$ cat config.mk
export PLATFORM = ihp-sg13g2
export DESIGN_NAME = store_buffer
export DESIGN_NICKNAME = d
export VERILOG_FILES = /design/src/rtl/store_buffer.sv
export SDC_FILE = /design/constraint.sdc
export NUM_CORES = 2
export LEC_CHECK = 0
export CORE_ASPECT_RATIO = 0.7
export CORE_MARGIN = 20
export CORE_UTILIZATION = 40
export CTS_BUF_LIST = sg13g2_buf_16
export DETAILED_ROUTE_END_ITERATION = 12
export DONT_BUFFER_PORTS = 1
export GPL_TIMING_DRIVEN = 0
export PLACE_DENSITY = 0.65
export SKIP_LAST_GASP = 1
export SLEW_MARGIN = 20
export SYNTH_ARGS = -nofsm -noshare
export SYNTH_HDL_FRONTEND = slang
export SYNTH_SLANG_ARGS = --single-unit
$ cat constraint.sdc
create_clock -name i_clk -period 3.9 [get_ports i_clk]
set_input_delay 0.39 -clock i_clk [delete_from_list [all_inputs] [get_ports i_clk]]
set_output_delay 0.39 -clock i_clk [all_outputs]
set_load 0.1 [all_outputs]
$ cat src/rtl/store_buffer.sv
// store_buffer: in-order store queue between EX/MEM and the data memory.
// Stores are queued and drained one per cycle when the memory port is free.
// Loads are forwarded from the youngest fully-covering store, stalled on a
// partial overlap, and otherwise sent straight to memory.
module store_buffer #(
  parameter int DEPTH  = 4,
  parameter int ADDR_W = 64,
  parameter int DATA_W = 64
) (
  input  logic                   i_clk,
  input  logic                   i_reset_n,
  input  logic                   i_req_read,
  input  logic                   i_req_write,
  input  logic [ADDR_W-1:0]      i_req_addr,
  input  logic [DATA_W-1:0]      i_req_data,
  input  logic [2:0]             i_req_funct3,
  input  logic                   i_drain_en,
  output logic                   o_stall,
  output logic [DATA_W-1:0]      o_load_data,
  output logic                   o_load_hit,
  output logic [ADDR_W-1:0]      o_mem_addr,
  output logic [DATA_W-1:0]      o_mem_wdata,
  output logic                   o_mem_write,
  output logic                   o_mem_read,
  output logic [2:0]             o_mem_funct3,
  input  logic [DATA_W-1:0]      i_mem_rdata,
  output logic                   o_empty,
  output logic [$clog2(DEPTH):0] o_count
);

  localparam int PTR_W = $clog2(DEPTH);
  localparam int CNT_W = PTR_W + 1;

  // Byte size of a buffered store (only word and double are ever enqueued).
  function automatic logic [3:0] f_st_size(input logic [2:0] a_f3);
    return (a_f3 == 3'b011) ? 4'd8 : 4'd4;
  endfunction

  // Byte size of a load from the low funct3 bits (byte/half/word/double).
  function automatic logic [3:0] f_ld_size(input logic [2:0] a_f3);
    logic [3:0] v_size;
    case (a_f3[1:0])
      2'b00:   v_size = 4'd1;
      2'b01:   v_size = 4'd2;
      2'b10:   v_size = 4'd4;
      default: v_size = 4'd8;
    endcase
    return v_size;
  endfunction

  // True when byte ranges [a_ea, a_ea+a_es) and [a_ra, a_ra+a_rs) intersect.
  // One extra bit keeps the range ends from wrapping at the top of memory.
  function automatic logic f_overlap(input logic [ADDR_W-1:0] a_ea, input logic [3:0] a_es,
                                     input logic [ADDR_W-1:0] a_ra, input logic [3:0] a_rs);
    logic [ADDR_W:0] v_e_end;
    logic [ADDR_W:0] v_r_end;
    v_e_end = {1'b0, a_ea} + (ADDR_W+1)'(a_es);
    v_r_end = {1'b0, a_ra} + (ADDR_W+1)'(a_rs);
    return ({1'b0, a_ea} < v_r_end) && ({1'b0, a_ra} < v_e_end);
  endfunction

  // Entry storage; validity is tracked purely by head/count, so no reset.
  logic [ADDR_W-1:0] r_addr [DEPTH];
  logic [DATA_W-1:0] r_data [DEPTH];
  logic [2:0]        r_f3   [DEPTH];
  logic [PTR_W-1:0]  r_head;
  logic [PTR_W-1:0]  r_tail;
  logic [CNT_W-1:0]  r_count;

  logic [PTR_W-1:0]  w_idx;
  logic              w_found;
  logic              w_full_hit;
  logic [DATA_W-1:0] w_match_data;
  logic [DATA_W-1:0] w_hit_data;
  logic [3:0]        w_ld_size;
  logic              w_st_ok;
  logic              w_wr;
  logic              w_full;
  logic              w_empty;
  logic              w_ld_hit;
  logic              w_ld_part;
  logic              w_ld_miss;
  logic              w_drain;
  logic              w_push;

  assign w_ld_size = f_ld_size(i_req_funct3);
  assign w_st_ok   = (i_req_funct3 == 3'b010) || (i_req_funct3 == 3'b011);
  // A simultaneous read wins; the write half of an illegal request is dropped.
  assign w_wr      = i_req_write && !i_req_read && w_st_ok;
  assign w_full    = (r_count == CNT_W'(DEPTH));
  assign w_empty   = (r_count == {CNT_W{1'b0}});

  // Scan entries oldest to youngest so the youngest overlapping entry decides.
  always_comb begin
    w_found      = 1'b0;
    w_full_hit   = 1'b0;
    w_match_data = {DATA_W{1'b0}};
    w_idx        = r_head;
    for (int k = 0; k < DEPTH; k++) begin
      w_idx = r_head + PTR_W'(k);
      if ((CNT_W'(k) < r_count) &&
          f_overlap(r_addr[w_idx], f_st_size(r_f3[w_idx]), i_req_addr, w_ld_size)) begin
        w_found      = 1'b1;
        w_full_hit   = (r_addr[w_idx] == i_req_addr) && (f_st_size(r_f3[w_idx]) >= w_ld_size);
        w_match_data = r_data[w_idx];
      end else begin
        w_found      = w_found;
        w_full_hit   = w_full_hit;
        w_match_data = w_match_data;
      end
    end
  end

  // Trim forwarded data to the load width, zero-extended.
  always_comb begin
    w_hit_data = w_match_data;
    case (i_req_funct3[1:0])
      2'b00:   w_hit_data = w_match_data & DATA_W'(64'h0000_0000_0000_00FF);
      2'b01:   w_hit_data = w_match_data & DATA_W'(64'h0000_0000_0000_FFFF);
      2'b10:   w_hit_data = w_match_data & DATA_W'(64'h0000_0000_FFFF_FFFF);
      default: w_hit_data = w_match_data;
    endcase
  end

  // Reset is folded in so the outputs are quiet while reset_n is held low.
  assign w_ld_hit  = i_reset_n && i_req_read && w_found && w_full_hit;
  assign w_ld_part = i_reset_n && i_req_read && w_found && !w_full_hit;
  assign w_ld_miss = i_reset_n && i_req_read && !w_found;
  assign w_drain   = i_reset_n && !w_empty && i_drain_en && !w_ld_miss;
  assign w_push    = i_reset_n && w_wr && !w_full;

  assign o_stall      = i_reset_n && ((w_wr && w_full) || w_ld_part);
  assign o_load_hit   = w_ld_hit;
  assign o_mem_read   = w_ld_miss;
  assign o_mem_write  = w_drain;
  assign o_mem_addr   = w_ld_miss ? i_req_addr : r_addr[r_head];
  assign o_mem_funct3 = w_ld_miss ? i_req_funct3 : r_f3[r_head];
  assign o_mem_wdata  = r_data[r_head];
  assign o_empty      = w_empty;
  assign o_count      = r_count;

  // Select the load result: forwarded entry, memory data, or zero.
  always_comb begin
    o_load_data = {DATA_W{1'b0}};
    if (w_ld_hit) begin
      o_load_data = w_hit_data;
    end else if (w_ld_miss) begin
      o_load_data = i_mem_rdata;
    end else begin
      o_load_data = {DATA_W{1'b0}};
    end
  end

  // Queue pointers and occupancy; push and pop may happen in the same cycle.
  always_ff @(posedge i_clk or negedge i_reset_n) begin
    if (!i_reset_n) begin
      r_head  <= {PTR_W{1'b0}};
      r_tail  <= {PTR_W{1'b0}};
      r_count <= {CNT_W{1'b0}};
    end else begin
      if (w_push) r_tail <= r_tail + PTR_W'(1);
      if (w_drain) r_head <= r_head + PTR_W'(1);
      case ({w_push, w_drain})
        2'b10:   r_count <= r_count + CNT_W'(1);
        2'b01:   r_count <= r_count - CNT_W'(1);
        default: r_count <= r_count;
      endcase
    end
  end

  // Capture the accepted store into the tail entry.
  always_ff @(posedge i_clk) begin
    if (w_push) begin
      r_addr[r_tail] <= i_req_addr;
      r_data[r_tail] <= i_req_data;
      r_f3[r_tail]   <= i_req_funct3;
    end
  end

endmodule

* After elaboration in Yosys (flattened, before gate mapping)
Memories as Yosys holds them, arrays and structs flattened.
Index checks and enable logic that the tools add are counted.
W data, S select, Z words.
** Storage, ports and cells
- Input bits :: 200
- Memories kept :: 3
- Register bits after elaboration :: 7
- Bits in writable memories :: 524
- Logic and storage cells :: 110
** Memories
- r_addr :: depth 4, bits a word 64, rd ports 4, clocked after memory_dff 0, write ports 1, line 63 : logic [ADDR_W-1:0] r_addr [DEPTH];
- r_data :: depth 4, bits a word 64, rd ports 4, clocked after memory_dff 0, write ports 1, line 64 : logic [DATA_W-1:0] r_data [DEPTH];
- r_f3 :: depth 4, bits a word 3, rd ports 4, clocked after memory_dff 0, write ports 1, line 65 : logic [2:0] r_f3 [DEPTH];
** Operators by class
- Mux-type cells :: 25
- Reduce and logical (&&, ||, !) cells :: 37
- Order comparisons :: 16
- Eq/ne operators :: 15
- Add/sub/neg operators :: 11
** Operator list (count)
- $lt A64 B65 Y1 :: 8
- $mux W64 :: 7
- $add A64 B4 Y65 :: 5
- $eq A64 B64 Y1 :: 4
- $pmux W64 S3 :: 1
- $logic_and A1 B1 Y1 :: 26
- $eq A3 B2 Y1 const B :: 6
- $ge A4 B4 Y1 :: 4
- $mux W4 :: 4
- $pmux W4 S3 :: 1
- $mux W1 :: 10
- $logic_not A1 Y1 :: 6
- $lt A1 B3 Y1 const A :: 2
- $lt A2 B3 Y1 const A :: 2
- $pmux W3 S2 :: 1
- $add A2 B1 Y2 const B :: 2
- $add A2 B2 Y2 const B :: 2
- $eq A2 B1 Y1 const B :: 2
- $eq A2 B2 Y1 const B :: 2
- $add A3 B1 Y3 const B :: 1
- $eq A3 B3 Y1 const B :: 1
- $logic_not A3 Y1 :: 1
- $mux W3 :: 1
- $sub A3 B1 Y3 const B :: 1
- 3 further kinds :: 4

* Longest topological paths before layout
An unclocked memory read counts as a cell.
- Depth in word-level cells :: 17
- Depth in mapped cells :: 32
- Gate-level depth less buffers :: 18

* Worst setup path before layout
Ideal clock, no wire load.
- Path kind :: register to output
- Start point :: reg r_head[0]
- End point :: out o_mem_addr[39]
- Data arrival time :: 3.930 ns
- Slack :: -0.420 ns
- Required time :: 3.510 ns
- Buffers on the path :: 12
- Cell stages (with the launch flop) :: 29
- Cells stage by stage :: dfrbpq_1 -> buf_16 -> buf_16 -> buf_16 -> mux4_1 -> buf_8 -> and4_1 -> buf_2 -> nand4_1 -> buf_2 -> or3_1 -> buf_8 -> nor4_2 -> a21o_2 -> buf_8 -> a22oi_1 -> nor4_2 -> or3_1 -> nand4_1 -> nor4_2 -> a21oi_2 -> buf_8 -> nor4_2 -> nor4_2 -> nor2b_2 -> buf_8 -> buf_16 -> buf_8 -> o21ai_1
** Between the ends
- Longest elaborated chain between the ends :: 14
** Ends and longest elaborated chain
- from (decl) :: line 66 : logic [PTR_W-1:0] r_head;
- from (signal assigned) :: line 157 : r_head <= {PTR_W{1'b0}};
- from (signal assigned) :: line 162 : if (w_drain) r_head <= r_head + PTR_W'(1);
- $add A2 B1 Y2 or $mem_v2 Z4 W3 (tied branches)
- $mem_v2 Z4 W3 or $eq A3 B2 Y1 (tied branches)
- $eq A3 B2 Y1 or $mux W4 (tied branches) :: line 36 : return (a_f3 == 3'b011) ? 4'd8 : 4'd4;
- $mux W4 or $add A64 B4 Y65 (tied branches) :: line 36, 57
- $add A64 B4 Y65 or $lt A64 B65 Y1 (tied branches) :: line 57, 59
- $lt A64 B65 Y1 or $logic_and A1 B1 Y1 (tied branches) :: line 59 : return ({1'b0, a_ea} < v_r_end) && ({1'b0, a_ra} < v_e_end);
- $logic_and A1 B1 Y1, on equally long branches :: line 59, 101
- $logic_and A1 B1 Y1 or $mux W1 (tied branches) :: line 101 : if ((CNT_W'(k) < r_count) &&
- $mux W1 (2 in series) :: line 101
- $mux W1 (*) :: line 101
- $logic_not A1 Y1 (*) :: line 128 : assign w_ld_miss = i_reset_n && i_req_read && !w_found;
- $logic_and A1 B1 Y1 (*) :: line 128
- via o_mem_read :: line 24 : output logic o_mem_read,
- $mux W64 (*) :: line 136 : assign o_mem_addr = w_ld_miss ? i_req_addr : r_addr[r_head];
- to (decl) :: line 21 : output logic [ADDR_W-1:0] o_mem_addr,
The timed path passes the listed nets; every way through them passes the cells marked *.

* Final worst setup path
- Start point :: in i_req_addr[16]
- End point :: out o_stall
** Between the ends
- Longest elaborated chain between the ends :: 12
** Ends and longest elaborated chain
- from (decl) :: line 14 : input logic [ADDR_W-1:0] i_req_addr,
- $add A64 B4 Y65 :: line 58 : v_r_end = {1'b0, a_ra} + (ADDR_W+1)'(a_rs);
- $lt A64 B65 Y1 :: line 59
- $logic_and A1 B1 Y1 :: line 59
- $logic_and A1 B1 Y1 :: line 101
- $mux W1 (4 in series) :: line 101
- $logic_and A1 B1 Y1 or $logic_not A1 Y1 (tied branches) :: line 127 : assign w_ld_part = i_reset_n && i_req_read && w_found && !w_full_hit;
- $logic_and A1 B1 Y1 (*) :: line 127
- $logic_or A1 B1 Y1 (*) :: line 132 : assign o_stall = i_reset_n && ((w_wr && w_full) || w_ld_part);
- $logic_and A1 B1 Y1 (*) :: line 132
- to (decl) :: line 18 : output logic o_stall,
Mark *: on every way between the ends. The rest lies on a longest branch, timed or not.

==> flow_summary_export.csv <==
group,metric,value,unit
global_routing,overflow,0,
global_routing,grt_pass1_vias,74100,
power,finalPower,0.0520,W
setup_path,required,3.51,ns
clocking,cts_made_buffers,84,
detailed_routing,detail_route.vias_per_cell,7.60,
global_routing,grt_max_degree,17,
setup_path,endpoint_kind,"output pin",
sta,finalHoldViolCount,0,
sta,drv_fanout,2,
sta,fin_tns_setup,-408.62,ns
final_layout,area_growth,19.2,%
flow_run,maxCapViolCount,0,
logic_synthesis,syn-cell-area,123000,um^2
status,status,"finished, violations left",
global_routing,grt_pass1_wl,693000,um
status,violations,"max-fanout violations, negative setup slack",
final_layout,final_common_cell,"buf_1",
sta,setup_viol,194,
sta,worstMarginPinSlew,1.98,ns
logic_synthesis,ys_warn_count,1,
floorplan,ios,403,
sta,relSlewSlack,21.1,%
sta,timing.final.ws_setup,-2.96,ns
setup_path,r2r_slack,-1.96,ns
global_routing,gr-usage-all-layers,18.0,%
floorplan,fp-row-count,122,
setup_path,critPathMaxFanout,8,
final_layout,drive_above_1_share,13.2,%
power,power-per-cell-area,354,nW/um^2
detailed_routing,vias,80600,
floorplan,die-area,355000,um^2
setup_path,cp_common_cell,"buf_1",
sta,fmax,0.146,GHz
setup_path,max_stage_delay,0.62,ns
floorplan,fp.coreArea,306000,um^2
logic_synthesis,yosys.area.top_type,"dfrbpq_1",
logic_synthesis,netlist_instances,8948,
sta,rsz0062_at_grt,"yes",
power,ir_drop,0.00979,V
setup_path,path_class,"in2out",
setup_path,critPathLaunchType,"primary input",
sta,layout_min_cycle_time,6.86,ns
detailed_routing,finalWirelength,525000,um
sta,period_share,176,%
clocking,htree_levels,4,
logic_synthesis,synth_area_leaders,"dfrbpq_1, mux4_1, buf_1",
clocking,clkSlewWorstSetupHoldPaths,0.03,ns
detailed_routing,ant_nets,0,
logic_synthesis,synth_top_area_share,21.1,%
power,p_leak,10900,nW
placed_design,place_inst,10200,
floorplan,tap_cells,0,
clocking,clock-sinks,531,
logic_synthesis,ys.flop_type,"dfrbpq_1",
setup_path,slowest_stage,"nand4_1",
placed_design,port_buffers,0,
floorplan,start_util,40.3,%
global_routing,grt_antenna_before_repair,10,
final_layout,n_fill_cell,18000,
detailed_routing,first_iter_violations,9649,
final_layout,fin_cells,10600,
setup_path,rr_worst_depth,35,
detailed_routing,drt-pass1-iter-count,5,
clocking,clk_path_buf_depth,3,
logic_synthesis,ys_ff_latch,531,
sta,final-max-slew-violation-count,0,
logic_synthesis,syn_avg_cell_area,13.8,um^2
hold_path,hold_path_depth,3,
floorplan,die_h,504,um
final_layout,final_cell_mix,"buf_1, nand2_1, o21ai_1",
setup_path,crit_arrival,6.47,ns
hold_path,min_path_type,"in2reg",
detailed_routing,wl_per_cell,49.4,um
clocking,insertion_delay,0.39,ns
logic_synthesis,yosysSeqAreaShare,21.1,%
clocking,tritoncts,"done",
floorplan,die_width,703,um
clocking,cts_root_buf,"buf_16",
sta,clock_skew,0.0308,ns
final_layout,post-route-util,48.1,%
final_layout,num-nets-final,10800,
logic_synthesis,synth_cell_type_count,42,
detailed_routing,drc_errors,0,
sta,holdWs,0.211,ns
placed_design,dp_hpwl,436000,um
placed_design,gp_congestion,0.670,
## cell families (layout without fill, tap and decap cells)
| kind of cell | count (synthesis) | count (layout) | share of synthesized area, % |
|---|---|---|---|
| compound gates | 1800 | 1800 | 14.9 |
| xor+xnor | 540 | 540 | 6.36 |
| buf+inv | 2006 | 3140 | 15.3 |
| flops | 531 | 531 | 21.1 |
| mux | 779 | 779 | 17.3 |
| other cells | 1 | 529 | 0.00589 |
| simple gates | 3291 | 3291 | 24.9 |
## stage by stage
step / setup WS, ns / cell area (um^2)
5_1_grt: -2.89 / 147000
4_1_cts: -3.02 / 142000
6_report: -2.96 / 147000
3_3_place_gp: -3.38 / 127000
3_5_place_dp: -7.58 / 132000
2_1_floorplan: -0.243 / 127000
## where the power goes
group	internal, W	switching (W)
clock network	0.00361	0.00200
logic	0.0147	0.0216
registers	0.00967	0.000427
total	0.0280	0.0240
## per-layer routing
metal	routed length, um	track usage (%)	vias to the layer above
Metal5	39600	4.59	-
Metal4	62600	3.63	1280
Metal3	241000	31.2	7384
Metal2	181000	32.5	37200
Metal1	-	-	34800
## state kept, by name (all words and copies together), names as in the netlist
register and count:
r_f3 12, r_addr 256, r_head 2, o_count 3, r_data 256, r_tail 2
## timing repair
item	in CTS	in global routing
resized for setup	542	366
hold buffers	1	1
endpoints found under the setup margin	204	204
pin swaps	164	172
endpoints found under the hold margin	5	2
setup buffers	166	232
## worst max-delay path: cells and delay by family
kind            cells  cell delay [ns]
compound gates      7             1.89
xor+xnor            1             0.07
buf+inv            13             2.06
simple gates        9             2.01
## synthesized netlist by cell type (148+ instances only)
master    number
nor2_1       512
dfrbpq_1     531
a221oi_1     213
a21o_1       170
a21oi_1      530
mux2_1       416
nor3_1       269
mux4_1       363
xnor2_1      462
buf_2        280
and2_1       229
inv_1        258
buf_1       1138
nand2_1      748
o21ai_1      735
buf_4        175
nand4_1      218
nand3_1      294
a22oi_1      148
nor4_1       245
## final cells by class
class | count | area [um^2] | share of cell area (%)
clock buffer | 97 | 4400 | 2.99
timing repair buffer | 1051 | 12800 | 8.72
tie | 524 | 3800 | 2.59
multi-input combinational | 6410 | 79600 | 54.2
inverter | 267 | 1500 | 1.02
antenna | 5 | 27.2 | 0.0185
sequential | 531 | 26000 | 17.7
clock inverter | 3 | 20.0 | 0.0136
buffer | 1722 | 18800 | 12.8
## final timing paths
path,from,end
max,i_req_addr[16],o_stall
min,i_req_data[55],r_data[0][55]
max reg2reg,r_head[1],r_head[1]
min reg2reg,r_f3[1][2],r_f3[1][2]
max in group asynchronous,i_reset_n,r_tail[0]
min in group asynchronous,i_reset_n,o_count[1]
Power figures use the tool's default switching activity.
